## src/rtl/mem_pkg.sv

```systemverilog
// mem_pkg: shared definitions for the data-memory access path.
//   - default address/data widths and byte/half lane widths
//   - RISC-V load/store funct3 codes
//   - FSM state encoding of mem_access_unit
//   - access_size(): maps funct3 to byte/half/word; unlisted codes map to word
package mem_pkg;

   localparam int ADDR_WIDTH_DEF = 32;
   localparam int DATA_WIDTH_DEF = 32;
   localparam int BYTE_WIDTH     = 8;
   localparam int HALF_WIDTH     = 16;

   localparam logic [2:0] F3_B  = 3'b000;   // LB / SB
   localparam logic [2:0] F3_H  = 3'b001;   // LH / SH
   localparam logic [2:0] F3_W  = 3'b010;   // LW / SW
   localparam logic [2:0] F3_BU = 3'b100;   // LBU
   localparam logic [2:0] F3_HU = 3'b101;   // LHU

   typedef enum logic [1:0] {
      ST_IDLE  = 2'd0,
      ST_LOAD  = 2'd1,
      ST_MERGE = 2'd2,
      ST_WRITE = 2'd3
   } mem_state_t;

   typedef enum logic [1:0] {
      SZ_BYTE = 2'd0,
      SZ_HALF = 2'd1,
      SZ_WORD = 2'd2
   } access_size_t;

   // Stores only have SB/SH/SW, so the unsigned load codes fall to word there.
   function automatic access_size_t access_size(input logic [2:0] funct3,
                                                input logic       is_store);
      access_size_t sz;
      sz = SZ_WORD;
      if (is_store) begin
         case (funct3)
            F3_B:    sz = SZ_BYTE;
            F3_H:    sz = SZ_HALF;
            default: sz = SZ_WORD;
         endcase
      end else begin
         case (funct3)
            F3_B, F3_BU: sz = SZ_BYTE;
            F3_H, F3_HU: sz = SZ_HALF;
            default:     sz = SZ_WORD;
         endcase
      end
      return sz;
   endfunction

endpackage

```

## src/rtl/load_align.sv

```systemverilog
// load_align: combinational extraction and extension of a load result.
// Shared with the writeback stage.
// Ports:
//   word   in  DATA_WIDTH  full memory word
//   offset in  2           byte offset within the word (already aligned to size)
//   funct3 in  3           access type (LB/LH/LW/LBU/LHU; others treated as word)
//   data   out DATA_WIDTH  sign- or zero-extended result
module load_align
   import mem_pkg::*;
#(
   parameter int DATA_WIDTH = DATA_WIDTH_DEF
) (
   input  logic [DATA_WIDTH-1:0] word,
   input  logic [1:0]            offset,
   input  logic [2:0]            funct3,
   output logic [DATA_WIDTH-1:0] data
);

   logic [BYTE_WIDTH-1:0] byte_lane;
   logic [HALF_WIDTH-1:0] half_lane;

   assign byte_lane = word[{offset, 3'b000} +: BYTE_WIDTH];
   // Halfwords only ever sit at offset 0 or 2.
   assign half_lane = word[{offset[1], 4'b0000} +: HALF_WIDTH];

   always_comb begin
      data = word;
      case (funct3)
         F3_B:    data = {{(DATA_WIDTH-BYTE_WIDTH){byte_lane[BYTE_WIDTH-1]}}, byte_lane};
         F3_BU:   data = {{(DATA_WIDTH-BYTE_WIDTH){1'b0}}, byte_lane};
         F3_H:    data = {{(DATA_WIDTH-HALF_WIDTH){half_lane[HALF_WIDTH-1]}}, half_lane};
         F3_HU:   data = {{(DATA_WIDTH-HALF_WIDTH){1'b0}}, half_lane};
         default: data = word;
      endcase
   end

endmodule

```

## src/rtl/mem_access_unit.sv

```systemverilog
// mem_access_unit: MEM-stage load/store sequencer in front of a word-wide
// data memory with combinational reads.
//   Loads  : IDLE -> LOAD  -> IDLE (loadValid pulses in the cycle back in IDLE)
//   SW     : IDLE -> WRITE -> IDLE
//   SB/SH  : IDLE -> MERGE -> WRITE -> IDLE (read-modify-write of the word)
// Handshake: a request is taken on a rising edge where the unit is IDLE
// (stall low) and exValid is high with exRead or exWrite; upstream holds the
// request unchanged while stall is high. Read and write together is a store.
// Build option MEM_MISALIGN_TRAP_EN: misaligned half/word accesses are taken,
// dropped without memory activity, and flagged by a one-cycle misalign pulse.
// Without it, low address bits below the access size are ignored.
// Ports:
//   clk, rstn                      clock, asynchronous active-low reset
//   exValid/exRead/exWrite         request qualifiers from EX/MEM
//   exFunct3/exAddr/exWriteData    access type, byte address, store data
//   exPc                           PC of the request
//   stall                          unit busy
//   memReadAddr/memWriteAddr       word-aligned captured address
//   memWriteEnable/memWriteData    one-cycle full-word write
//   memPc                          PC of the captured request
//   memReadData                    combinational read data
//   loadData/loadValid             extended load result, one-cycle pulse
//   misalign                       misaligned-access pulse
//   fsm_state                      current FSM state (observation only)
module mem_access_unit
   import mem_pkg::*;
#(
   parameter int ADDR_WIDTH = ADDR_WIDTH_DEF,
   parameter int DATA_WIDTH = DATA_WIDTH_DEF
) (
   input  logic                  clk,
   input  logic                  rstn,
   input  logic                  exValid,
   input  logic                  exRead,
   input  logic                  exWrite,
   input  logic [2:0]            exFunct3,
   input  logic [ADDR_WIDTH-1:0] exAddr,
   input  logic [DATA_WIDTH-1:0] exWriteData,
   input  logic [ADDR_WIDTH-1:0] exPc,
   output logic                  stall,
   output logic [ADDR_WIDTH-1:0] memReadAddr,
   output logic [ADDR_WIDTH-1:0] memWriteAddr,
   output logic                  memWriteEnable,
   output logic [DATA_WIDTH-1:0] memWriteData,
   output logic [ADDR_WIDTH-1:0] memPc,
   input  logic [DATA_WIDTH-1:0] memReadData,
   output logic [DATA_WIDTH-1:0] loadData,
   output logic                  loadValid,
   output logic                  misalign,
   output mem_state_t            fsm_state
);

   mem_state_t            state, state_next;
   access_size_t          size_in;
   logic                  accept;
   logic                  mis_in;
   logic [1:0]            off_in;

   logic [ADDR_WIDTH-1:0] addr_q;
   logic [ADDR_WIDTH-1:0] pc_q;
   logic [1:0]            off_q;
   logic [2:0]            f3_q;
   logic [DATA_WIDTH-1:0] wdata_q;
   logic [DATA_WIDTH-1:0] load_data_q;
   logic                  load_valid_q;

   logic [DATA_WIDTH-1:0] aligned_data;
   logic [DATA_WIDTH-1:0] lane_mask;
   logic [DATA_WIDTH-1:0] lane_data;
   logic [DATA_WIDTH-1:0] merged;

   // Request decode and next state.
   always_comb begin
      size_in = access_size(exFunct3, exWrite);
      mis_in  = 1'b0;
`ifdef MEM_MISALIGN_TRAP_EN
      mis_in  = ((size_in == SZ_HALF) && exAddr[0]) ||
                ((size_in == SZ_WORD) && (exAddr[1:0] != 2'b00));
`endif
      accept     = (state == ST_IDLE) && exValid && (exRead || exWrite);
      state_next = state;
      case (state)
         ST_IDLE: begin
            if (accept && !mis_in) begin
               if (!exWrite)                state_next = ST_LOAD;
               else if (size_in == SZ_WORD) state_next = ST_WRITE;
               else                         state_next = ST_MERGE;
            end
         end
         ST_LOAD:  state_next = ST_IDLE;
         ST_MERGE: state_next = ST_WRITE;
         ST_WRITE: state_next = ST_IDLE;
         default:  state_next = ST_IDLE;
      endcase
   end

   // Byte offset forced to the access size; a trapped misaligned access
   // never uses it.
   always_comb begin
      off_in = 2'b00;
      case (size_in)
         SZ_BYTE: off_in = exAddr[1:0];
         SZ_HALF: off_in = {exAddr[1], 1'b0};
         default: off_in = 2'b00;
      endcase
   end

   // Read-modify-write: replace the addressed byte/half lane of the word.
   always_comb begin
      if (f3_q == F3_H)
         lane_mask = DATA_WIDTH'(16'hFFFF) << {off_q, 3'b000};
      else
         lane_mask = DATA_WIDTH'(8'hFF) << {off_q, 3'b000};
      lane_data = wdata_q << {off_q, 3'b000};
      merged    = (memReadData & ~lane_mask) | (lane_data & lane_mask);
   end

   load_align #(.DATA_WIDTH(DATA_WIDTH)) u_load_align (
      .word   (memReadData),
      .offset (off_q),
      .funct3 (f3_q),
      .data   (aligned_data)
   );

   always_ff @(posedge clk or negedge rstn) begin
      if (!rstn) state <= ST_IDLE;
      else       state <= state_next;
   end

   always_ff @(posedge clk or negedge rstn) begin
      if (!rstn) begin
         addr_q       <= '0;
         pc_q         <= '0;
         off_q        <= '0;
         f3_q         <= '0;
         wdata_q      <= '0;
         load_data_q  <= '0;
         load_valid_q <= 1'b0;
      end else begin
         load_valid_q <= (state == ST_LOAD);
         if (accept) begin
            addr_q  <= {exAddr[ADDR_WIDTH-1:2], 2'b00};
            pc_q    <= exPc;
            off_q   <= off_in;
            f3_q    <= exFunct3;
            wdata_q <= exWriteData;
         end
         if (state == ST_MERGE) wdata_q     <= merged;
         if (state == ST_LOAD)  load_data_q <= aligned_data;
      end
   end

`ifdef MEM_MISALIGN_TRAP_EN
   logic misalign_q;
   always_ff @(posedge clk or negedge rstn) begin
      if (!rstn) misalign_q <= 1'b0;
      else       misalign_q <= accept && mis_in;
   end
   assign misalign = misalign_q;
`else
   assign misalign = 1'b0;
`endif

   assign stall          = (state != ST_IDLE);
   assign memWriteEnable = (state == ST_WRITE);
   assign memReadAddr    = addr_q;
   assign memWriteAddr   = addr_q;
   assign memWriteData   = wdata_q;
   assign memPc          = pc_q;
   assign loadData       = load_data_q;
   assign loadValid      = load_valid_q;
   assign fsm_state      = state;

endmodule

```

## config.mk

```make
export PLATFORM = ihp-sg13g2
export DESIGN_NAME = mem_access_unit
export DESIGN_NICKNAME = d
export VERILOG_FILES = /design/src/rtl/mem_pkg.sv /design/src/rtl/load_align.sv /design/src/rtl/mem_access_unit.sv
export SDC_FILE = /design/constraint.sdc
export NUM_CORES = 1
export LEC_CHECK = 0
export BUFFER_PORTS_ARGS = -buffer_cell sg13g2_buf_2
export CAP_MARGIN = 20
export CELL_PAD_IN_SITES_DETAIL_PLACEMENT = 1
export CELL_PAD_IN_SITES_GLOBAL_PLACEMENT = 2
export CORE_AREA = 30 30 239 242
export CTS_BUF_LIST = sg13g2_buf_8
export DETAILED_ROUTE_END_ITERATION = 6
export DIE_AREA = 0 0 269 272
export GPL_TIMING_DRIVEN = 0
export PLACE_DENSITY = 0.78
export SLEW_MARGIN = 25
export SYNTH_ARGS = -nofsm -noshare
export SYNTH_HDL_FRONTEND = slang
export SYNTH_SLANG_ARGS = --single-unit
```

## constraint.sdc

```tcl
create_clock -name clk -period 1 [get_ports clk]
set_input_delay 0.2 -clock clk [delete_from_list [all_inputs] [get_ports clk]]
set_output_delay 0.2 -clock clk [all_outputs]
set_load 0.02 [all_outputs]
```

Yosys cells after proc, flatten, opt, wreduce, memory -nomap -nowiden
Index checks and enable logic that the tools add are counted.

word-level totals
  logic and storage cells = 53
  flip-flop bits (word level) = 134

operators by class
  multiplexer cells = 12
  reduce and logical (&&, ||, !) cells = 12
  bitwise gates (word level) = 4
  equality and inequality tests = 12
  shifts and indexed selects = 5

operators by type and width
  operator                                            number
  one-hot mux 32 bit (4 select lines)                 1
  2-to-1 mux 32 bit                                   3
  bitwise AND 32 bit                                  2
  inverter 32 bit                                     1
  bitwise OR 32 bit                                   1
  variable part select 32 x 6 -> 16 bit               1
  variable part select 32 x 6 -> 8 bit                1
  << shifter 16 x 5 -> 32 bit (first input constant)  1
  << shifter 32 x 5 -> 32 bit                         1
  << shifter 8 x 5 -> 32 bit (first input constant)   1
  == test 3 bit (second input constant)               4
  one-hot mux 2 bit (2 select lines)                  3
  == test 2 bit (second input constant)               3
  == test 3 x 1 -> 1 bit (second input constant)      2
  zero test 3 bit                                     2
  2-to-1 mux 2 bit                                    3
  one-hot mux 2 bit (3 select lines)                  1
  OR reduction 2 bit                                  3
  == test 2 x 1 -> 1 bit (second input constant)      2
  zero test 2 bit                                     2
  nonzero test 2 bit                                  2
  logical AND 1 bit                                   2
  != test 2 bit (second input constant)               1
  logical OR 1 bit                                    1
  2-to-1 mux 1 bit                                    1

Logic depth before layout (Yosys ltp)
Gate-level depths: netlist of run 1.

  depth after elaboration = 9
  gate-level depth with buffers = 9
  depth with buffers taken out = 4

Cells and area by module
A second synthesis of run 1 with hierarchy kept.

second synthesis, totals
  cell total of the unflattened synthesis = 680
  area, all modules = 12,935.2 µm²

by module, submodules not included
  module           area each (µm²)  cells each  times used
  mem_access_unit  11,736.5         557         1
  load_align       1,198.7          123         1

Worst setup path after synthesis of run 1
Ideal clock, no wire load.

  path type = flip-flop to flip-flop
  start = reg state[0], in the netlist fsm_state[0]
  end = reg addr_q[10], in the netlist memReadAddr[10]
  slack = -118 ps
  path buffers = 5
  stages on the path, launching flop included = 9
  arrival time = 996 ps
  data required time = 878 ps
  library setup time = 122 ps
  clock period less this slack = 1,118 ps
  path through = dfrbpq_1 -> buf_8 -> nand2b_1 -> buf_4 -> nor3_2 -> buf_8 -> buf_16 -> buf_16 -> mux2_1

between the ends
  word-level cells in the longest chain between the ends = 3

ends and longest elaborated chain
  what                            line                    source
  start, declared                 mem_access_unit.sv:53   mem_state_t state, state_next;
  start signal, assigned          mem_access_unit.sv:127  else state <= state_next;
  zero test 2 bit                 mem_access_unit.sv:80   accept = (state == ST_IDLE) && exValid && (exRead || exWrite);
  logical AND 1 bit (2 in a row)  mem_access_unit.sv:80
  end signal, assigned            mem_access_unit.sv:142  addr_q <= {exAddr[ADDR_WIDTH-1:2], 2'b00};
  end, declared                   mem_access_unit.sv:59   logic [ADDR_WIDTH-1:0] addr_q;

No other way between the ends.
A chain may end at the register's enable or synchronous reset.

Final worst setup path of run 1
  start = reg state[0], in the netlist fsm_state[0]
  end = reg addr_q[27], in the netlist memReadAddr[27]

The elaborated chain is that of the path after synthesis.

==> results of run 1 <==
==> placed cells by master, fill, tap and decap left out, drive strengths merged <==
| cell | count |
|---|---|
| nor2b | 8 |
| inv | 61 |
| and2 | 3 |
| a21o | 15 |
| a22oi | 32 |
| nand3b | 2 |
| and4 | 1 |
| nand3 | 37 |
| tielo | 5 |
| and3 | 23 |
| nand4 | 2 |
| nand2 | 18 |
| mux2 | 66 |
| a21oi | 44 |
| nor3 | 11 |
| dfrbpq | 134 |
| or3 | 1 |
| buf | 538 |
| nand2b | 12 |
| or2 | 3 |
| nor2 | 22 |
| o21ai | 69 |
| or4 | 1 |
| a221oi | 26 |
==> flip-flops by register name (all words and copies together), names as in the netlist <==
signal,cells
memPc,32
memWriteData,32
loadData,32
off_q,2
loadValid,1
fsm_state,2
f3_q,3
memReadAddr,30
==> what timing repair did <==
item / in CTS / in global routing
endpoints found under the setup margin: 142 / 157
setup buffers: 37 / 8
pin swaps: 71 / 28
hold endpoints to repair: 0 / 0
gates resized for setup: 187 / 30
==> metrics by stage <==
step / util, % / instances
floorplan: - / 683
global placement: 34.4 / 979
detailed placement: 35.4 / 1042
CTS: 42.1 / 1130
global route: 42.5 / 1134
finish: 42.5 / 1134
==> worst max-delay path by stage <==
stage	start	endpoint	depth (start not counted)
6_report	fsm_state[0]	memReadAddr[27]	10
2_1_floorplan	fsm_state[0]	memReadAddr[10]	8
5_1_grt	fsm_state[0]	memReadAddr[5]	10
4_1_cts	fsm_state[0]	memReadAddr[11]	10
3_3_place_gp	rstn	memReadAddr[13]	1
3_5_place_dp	fsm_state[0]	memReadAddr[11]	10
==> power breakdown <==
group | switching, mW | total, mW | internal (mW)
Sequential | 1.07 | 12.1 | 11.0
Combinational | 7.13 | 14.4 | 7.22
Clock | 1.92 | 5.52 | 3.60
Total | 10.1 | 31.9 | 21.8
==> metal layers <==
layer	wire, um	vias to the layer above	GRT usage (%)
Metal1	-	3371	-
Metal5	0	-	0
Metal2	25500	3246	21.3
Metal3	20900	115	13.2
Metal4	1220	0	0
==> worst reg2reg max path, stage delays in order, from the launching register on <==
cell	delay, ps
dfrbpq_2	190
buf_8	70
nand2b_1	100
buf_8	90
nor3_2	100
buf_8	110
buf_16	70
buf_16	70
buf_16	70
buf_16	70
mux2_1	150
==> kinds of logic (layout without fill, tap and decap cells) <==
logic type / after synthesis / in the layout
AO/OA/AOI/OAI: 186 / 186
buffers and inverters: 148 / 599
AND/OR/NAND/NOR: 144 / 144
flip-flops: 134 / 134
multiplexers: 66 / 66
other: 1 / 5
==> cell type report <==
class	instances	area (um^2)	share of cell area (%)
inverter	54	294	1.57
multi-input combinational	396	4610	24.6
clock buffer	49	1160	6.17
timing repair buffer	403	4700	25.1
sequential	134	6570	35.1
clock inverter	7	38.1	0.203
buffer	86	1330	7.08
tie	5	36.3	0.194
==> flow_summary.yaml, run 1 <==
worst_setup_path:
  r2r_cells: 10
  endpoint_kind: "flip-flop"
  cp_num_buf_inv: 7
  crit_required_ps: 1180
  cp_common_cell: "buf_16"
  reg2reg_setup_slack_ps: -220
  r2r_end: "memReadAddr[27]"
  r2r-start: "fsm_state[0]"
  crit_arrival_ps: 1400
  startpoint_type: "flip-flop"
  worstPathMaxFanout: 7
  critPathKind: "reg2reg"
  critical-path-top-delay-family: "buffers and inverters"
  crit_path_top_delay_cell: "dfrbpq_2"
  slowest_delay_ps: 190
  path_cells: "buf_8 -> nand2b_1 -> buf_8 -> nor3_2 -> buf_8 -> buf_16 -> buf_16 -> buf_16 -> buf_16 -> mux2_1"
job:
  drv_cap: 0
placed_design:
  dp_slack_ps: -825
  port_buffers: 296
  postPlaceCellArea_um2: 15600
  dp_hpwl_um: 39000
  gp_congestion: 0.580
yosys:
  yosys.area.top_type_share_pct: 52.8
  synthMuxAreaShare_pct: 9.63
  synth-main-ff-cell: "dfrbpq_1"
  synth_comb_area_leader: "compound AO/OA/AOI/OAI gates"
  yosysWarningCount: 1
  yosysUniqueCellTypes: 32
  yosys-top-cells-count: "dfrbpq_1 (134), o21ai_1 (69), mux2_1 (66)"
  synth_compound_area_share_pct: 15.7
  synth_top_area_cell: "dfrbpq_1"
  synth_seq_area_share_pct: 52.8
  synth.area.top_cells: "dfrbpq_1 (53%), mux2_1 (9.6%), o21ai_1 (5.0%)"
  synth_area_um2: 12400
  synthSimpleGateAreaFrac_pct: 11.0
  synth_most_common_cell: "dfrbpq_1"
  syn_inst: 679
  synth_seq_cells: 134
  avgSynthCellArea_um2: 18.3
  synth_xor_area_share_pct: 0
layout:
  drive_gt1_share_pct: 42.9
  antenna_cells: 0
  fillers: 3009
  area_growth_pct: 50.6
  nNetsFinal: 1265
  postLayoutCellArea_um2: 18700
worst_hold_path:
  hold_path_end: "memReadAddr[9]"
  hp-start: "exAddr[9]"
  hold_depth: 2
  worstHoldPathType: "in2reg"
sta:
  tns_ps: -20290
  fin_ws_ps: -223
  slew_violations: 0
  whs_ps: 85.9
  rsz0062_at_grt: "true"
  hold_viol_final: 0
  fin_crit_ps: 1220
  skew_ps: 6.05
  setup_violations: 132
  finalCritPeriodShare_pct: 122
  drv_fanout: 1
  tightest_slew_ps: 276
  timing.fmax_mhz: 817
  slew_headroom_pct: 89.0
global_route:
  grt_pass1_vias: 7343
  grt_pass1_wl_um: 65400
  grt_max_degree: 17
  grt_use_total_pct: 8.40
  gr-total-overflow: 0
  antenna_found_initial: 0
power_and_ir_drop:
  ir_drop_v: 0.0214
  p_leak_nw: 1660
  power.density_nw_per_um2: 1700
  finalPower_mw: 31.9
floorplan:
  rows: 56
  die_h_um: 272
  dieArea_um2: 73200
  tapCellCount: 0
  die_w_um: 269
  core_um2: 44100
  initial_core_util_pct: 28.2
  num_io_pins: 302
routing:
  avgRoutedWirePerCell_um: 42.0
  drt-initial-drc-count: 352
  detail-route-antenna-nets: 0
  via_per_inst: 5.94
  drc: 0
  first_pass_iters: 4
  vias: 6732
  drt_wl_total_um: 47600
clock_tree:
  clockBufferDepth: 3
  ctsHoldBuffers: 0
  cts_tree: "done"
  ctsHtreeMaxLevel: 5
  clk_pin_slew_ps: 30
  clk_latency_ps: 300
  numClockSinks: 134
  clk_root_buffer_cell: "buf_8"
  cts_buffers: 49
run_status:
  violations: "fanout limit, setup timing"
  status: "finished with violations"
(Power assumes the default switching activity.)
==> inputs of run 2 (changes only) <==
CTS_CLUSTER_DIAMETER = 120   (was not set)
SETUP_SLACK_MARGIN = 0.5   (was not set)
==> flow_summary.yaml, run 2 (synthesis gave the netlist of run 1 again) <==
worst_setup_path:
  r2r-start: "fsm_state[0]"
  r2r_end: "loadData[29]"
  reg2reg_setup_slack_ps: -280
  startpoint_type: "flip-flop"
  critPathKind: "reg2reg"
  r2r_cells: 11
  startpoint: "fsm_state[0]"
  crit_required_ps: 1160
  worstPathMaxFanout: 8
  crit_end: "loadData[29]"
  crit_arrival_ps: 1440
  endpoint_kind: "flip-flop"
layout:
  utilization_pct: 54.5
  multi_input_area_um2: 4630
  nNetsFinal: 1364
  antenna_cells: 0
  final_cell_mix: "buf_8 (259), buf_2 (164), dfrbpq_2 (128), buf_1 (121), buf_16 (77)"
  postLayoutCellArea_um2: 24000
  drive_gt1_share_pct: 54.8
  area_growth_pct: 93.3
  instances_no_fill: 1238
  seqCellArea_um2: 6800
  final_common_cell: "buf_8"
  fillers: 2648
placed_design:
  postPlaceCellArea_um2: 16400
  gp_congestion: 0.602
  port_buffers: 296
  dp_slack_ps: -921
  placed_cells: 1041
  dp_hpwl_um: 39900
sta:
  skew_ps: 13.9
  rsz0062_at_grt: "true"
  timing.fmax_mhz: 779
  slew_headroom_pct: 88.4
  tightest_slew_ps: 291
  setup_violations: 135
  drv_fanout: 1
  fin_ws_ps: -284
  fin_crit_ps: 1280
  finalCritPeriodShare_pct: 128
  hold_viol_final: 0
  slew_violations: 0
floorplan:
  dieArea_um2: 73200
  die_w_um: 269
  tapCellCount: 0
  initial_core_util_pct: 28.2
  die_h_um: 272
  core_um2: 44100
  num_io_pins: 302
  rows: 56
routing:
  drt_wl_total_um: 56500
  first_pass_iters: 4
  drc: 0
  drt-initial-drc-count: 405
  avgRoutedWirePerCell_um: 45.6
  detail-route-antenna-nets: 0
  via_per_inst: 6.04
  vias: 7472
global_route:
  grt_pass1_wl_um: 73300
  grtUsagemetal4_pct: 0.405
  grt_max_degree: 17
  antenna_found_initial: 0
  grt_pass1_vias: 7827
  gr-total-overflow: 0
  grt_use_total_pct: 9.43
  metal2_usage_pct: 23.0
  grt_busiest_layer: "Metal2"
  grt_use_metal3_pct: 15.2
power_and_ir_drop:
  power.density_nw_per_um2: 1760
  ir_drop_v: 0.0237
  p_leak_nw: 1480
clock_tree:
  ctsHoldBuffers: 0
  clockBufferDepth: 3
  clk_root_buffer_cell: "buf_8"
  cts_buffers: 49
  clk_latency_ps: 310
  cts_tree: "done"
  ctsHtreeMaxLevel: 5
  numClockSinks: 134
  clk_pin_slew_ps: 30
worst_hold_path:
  worstHoldPathType: "in2reg"
run_status:
  status: "finished with violations"
  violations: "fanout limit, setup timing"
job:
  drv_cap: 0
-- run 2: changes by cell type in the layout (fill, tap and decap cells not counted), moves of 2 or more --
cell      change
dfrbpq_1    -125
buf_2       -165
inv_1         +4
dfrbpq_2    +125
buf_16       +44
nor2_2        +4
buf_8       +176
nand2b_1      -2
a21oi_1       +3
buf_4         +6
nor2_1        -4
buf_1        +38
a21oi_2       -3
nand2b_2      +2
-- run 2: worst max-delay path: stages, from the launching register on --
cell,delay (ps)
dfrbpq_2,190
buf_8,70
buf_8,70
buf_8,60
buf_1,90
nand2b_1,120
buf_8,130
buf_16,80
buf_16,80
buf_16,70
buf_16,70
a22oi_1,100
-- run 2: cell type report --
type | count | area share [%]
clock buffer | 49 | 4.81
tie | 5 | 0.151
clock inverter | 12 | 0.272
multi-input combinational | 396 | 19.3
timing repair buffer | 494 | 36.8
buffer | 94 | 9.20
inverter | 54 | 1.28
sequential | 134 | 28.3
-- run 2: worst min path at each step --
stage,startpoint,endpoint,slack (ps),cells past startpoint
2_1_floorplan,rstn,f3_q[0],300,0
3_3_place_gp,loadData[2],loadData[2],280,2
3_5_place_dp,loadData[2],loadData[2],280,2
4_1_cts,exAddr[1],off_q[1],50,3
5_1_grt,exPc[6],memPc[6],40,2
6_report,exAddr[1],off_q[1],70,3
-- run 2: stage by stage --
stage / hold slack (ps) / total power, mW / setup TNS [ps]
floorplan: 296 / 20.1 / -2920
global placement: 277 / 24.9 / -169220
global route: 43.8 / 43.8 / -35860
detailed placement: 280 / 25.3 / -86670
CTS: 51.2 / 36.6 / -25840
finish: 74.7 / 42.2 / -28400
-- run 2: routing by layer --
layer	share of wire (%)	routed length [um]
Metal5	0	0
Metal2	53	30100
Metal4	2.9	1610
Metal3	44	24800
-- run 2: what timing repair did --
action	in CTS	in global routing
pin swaps	53	38
setup buffers	76	60
gates resized for setup	325	283
setup endpoints to repair	428	322
-- run 2: report_power, final --
group / switching, mW / total (mW) / internal (mW)
Sequential: 1.79 / 13.3 / 11.5
Clock: 2.02 / 5.65 / 3.62
Combinational: 8.60 / 23.3 / 14.7
Total: 12.4 / 42.2 / 29.8
==> inputs of run 3 (changes only) <==
PLACE_DENSITY = not set   (was 0.78)
PLACE_DENSITY_LB_ADDON = 0.1   (was not set)
SETUP_SLACK_MARGIN = not set   (was 0.5)
==> flow_summary.yaml, run 3 (synthesis gave the netlist of run 1 again) <==
sta:
  hold_viol_final: 0
  tightest_slew_ps: 269
  skew_ps: 12.6
  finalCritPeriodShare_pct: 120
  slew_headroom_pct: 89.3
  slew_violations: 0
  fin_ws_ps: -200
  rsz0062_at_grt: "true"
  fin_crit_ps: 1200
  timing.fmax_mhz: 833
  setup_violations: 133
  drv_fanout: 1
global_route:
  grt_use_metal3_pct: 14.8
  grt_busiest_layer: "Metal2"
  grt_max_degree: 17
  metal2_usage_pct: 19.6
  grt_pass1_vias: 7562
  grt_pass1_wl_um: 66000
  antenna_found_initial: 0
  grtUsagemetal4_pct: 0.0119
  grt_use_total_pct: 8.48
  gr-total-overflow: 0
power_and_ir_drop:
  p_int_mw: 23.2
  ir_drop_v: 0.0218
  p_seq_share_pct: 36.0
  clockPowerShare_pct: 16.3
  power.density_nw_per_um2: 1690
  switching_power_mw: 10.4
  p_leak_nw: 1620
  comb_power_share_pct: 47.7
  p_sw_share_pct: 31.0
clock_tree:
  cts_tree: "done"
  clockBufferDepth: 3
  cts_buffers: 49
  clk_root_buffer_cell: "buf_8"
  clk_pin_slew_ps: 30
  clk_latency_ps: 310
  numClockSinks: 134
  ctsHtreeMaxLevel: 5
  ctsHoldBuffers: 0
routing:
  vias: 6798
  metal3_length_um: 23300
  drt-initial-drc-count: 274
  drc: 0
  via_per_inst: 5.85
  first_pass_iters: 5
  drt_wl_total_um: 48500
  avgRoutedWirePerCell_um: 41.7
  drt-metal2-wl_um: 24400
  detail-route-antenna-nets: 0
  metal4_wirelength_um: 690
placed_design:
  port_buffers: 296
  placed_cells: 1043
  dp_hpwl_um: 38800
  dp_slack_ps: -832
  gp_congestion: 0.585
  postPlaceCellArea_um2: 15600
job:
  drv_cap: 0
run_status:
  violations: "fanout limit, setup timing"
  status: "finished with violations"
worst_hold_path:
  hp-start: "exFunct3[1]"
  worstHoldPathType: "in2reg"
floorplan:
  tapCellCount: 0
  initial_core_util_pct: 28.2
  num_io_pins: 302
  dieArea_um2: 73200
  die_h_um: 272
  die_w_um: 269
  core_um2: 44100
  rows: 56
worst_setup_path:
  startpoint: "off_q[1]"
  path_cells: "buf_2 -> buf_8 -> nor2b_1 -> buf_2 -> buf_2 -> buf_8 -> nor3_1 -> o21ai_1"
  slowest_delay_ps: 210
  r2r-start: "off_q[1]"
  worstPathMaxFanout: 8
  endpoint_kind: "flip-flop"
  cp_num_buf_inv: 5
  crit_arrival_ps: 1360
  crit_required_ps: 1160
  critical-path-top-delay-family: "buffers and inverters"
  crit_path_top_delay_cell: "dfrbpq_2"
  startpoint_type: "flip-flop"
  cp_common_cell: "buf_2"
  critPathKind: "reg2reg"
layout:
  nNetsFinal: 1294
  drive_gt1_share_pct: 45.7
  postLayoutCellArea_um2: 19900
  final_cell_mix: "buf_2 (326), dfrbpq_1 (131), buf_8 (94), buf_1 (90), o21ai_1 (69)"
  antenna_cells: 0
  final_common_cell: "buf_2"
  instances_no_fill: 1163
  area_growth_pct: 59.9
[run 3: changes by cell type in the layout (fill, tap and decap cells not counted), moves of 7 or more]
cell      change
dfrbpq_2    -125
inv_1         -7
buf_4        -10
buf_16       -26
dfrbpq_1    +125
buf_8       -165
buf_2       +162
buf_1        -31
[run 3: worst paths after layout]
check | endpoint | slack (ps) | cells after the start
min in group asynchronous | loadData[6] | 490 | 3
min reg2reg | loadData[2] | 290 | 2
min | f3_q[1] | 80 | 3
max reg2reg | memWriteData[20] | -200 | 8
max in group asynchronous | memReadAddr[24] | 60 | 5
max | memWriteData[20] | -200 | 8
[run 3: power by group through the flow]
stage,Combinational [mW],Sequential [mW],Clock [mW]
2_1_floorplan,5.16,13.3,0
3_3_place_gp,11.2,12.1,0
3_5_place_dp,11.6,12.1,0
4_1_cts,14.9,12.1,5.55
5_1_grt,17.1,12.3,5.80
6_report,16.0,12.1,5.48
[run 3: final cells by class]
cell class              instances  area [um^2]
clock inverters                 7         38.1
clock buffers                  49         1160
fillers                      2913        24200
plain buffers                  83         1520
inverters                      54          299
repair buffers                435         5560
tie cells                       5         36.3
flip-flops and latches        134         6570
multi-input cells             396         4710
[run 3: metal layers]
metal / part of all wire (%) / up-vias
Metal2: 50 / 3273
Metal3: 48 / 81
Metal4: 1.4 / 5
Metal5: 0.11 / -
Metal1: - / 3439
[run 3: through the flow]
stage / setup TNS, ps / hold WS [ps] / total power [mW] / util (%)
2_1_floorplan: -2930 / 296 / 18.5 / -
3_3_place_gp: -180120 / 277 / 23.3 / 34.4
3_5_place_dp: -86550 / 279 / 23.7 / 35.4
4_1_cts: -22950 / 50.5 / 32.5 / 43.0
5_1_grt: -20830 / 32.8 / 35.3 / 45.1
6_report: -13550 / 81.6 / 33.6 / 45.1
[run 3: what timing repair did]
action / in CTS / in global routing
gates resized for setup: 213 / 104
setup buffers: 47 / 38
setup endpoints to repair: 168 / 152
pin swaps: 77 / 58
hold endpoints to repair: 0 / 0
[run 3: tightest hold or removal path, stage by stage]
cell	delay, ps
buf_2	70
nand2_2	30
o21ai_1	40
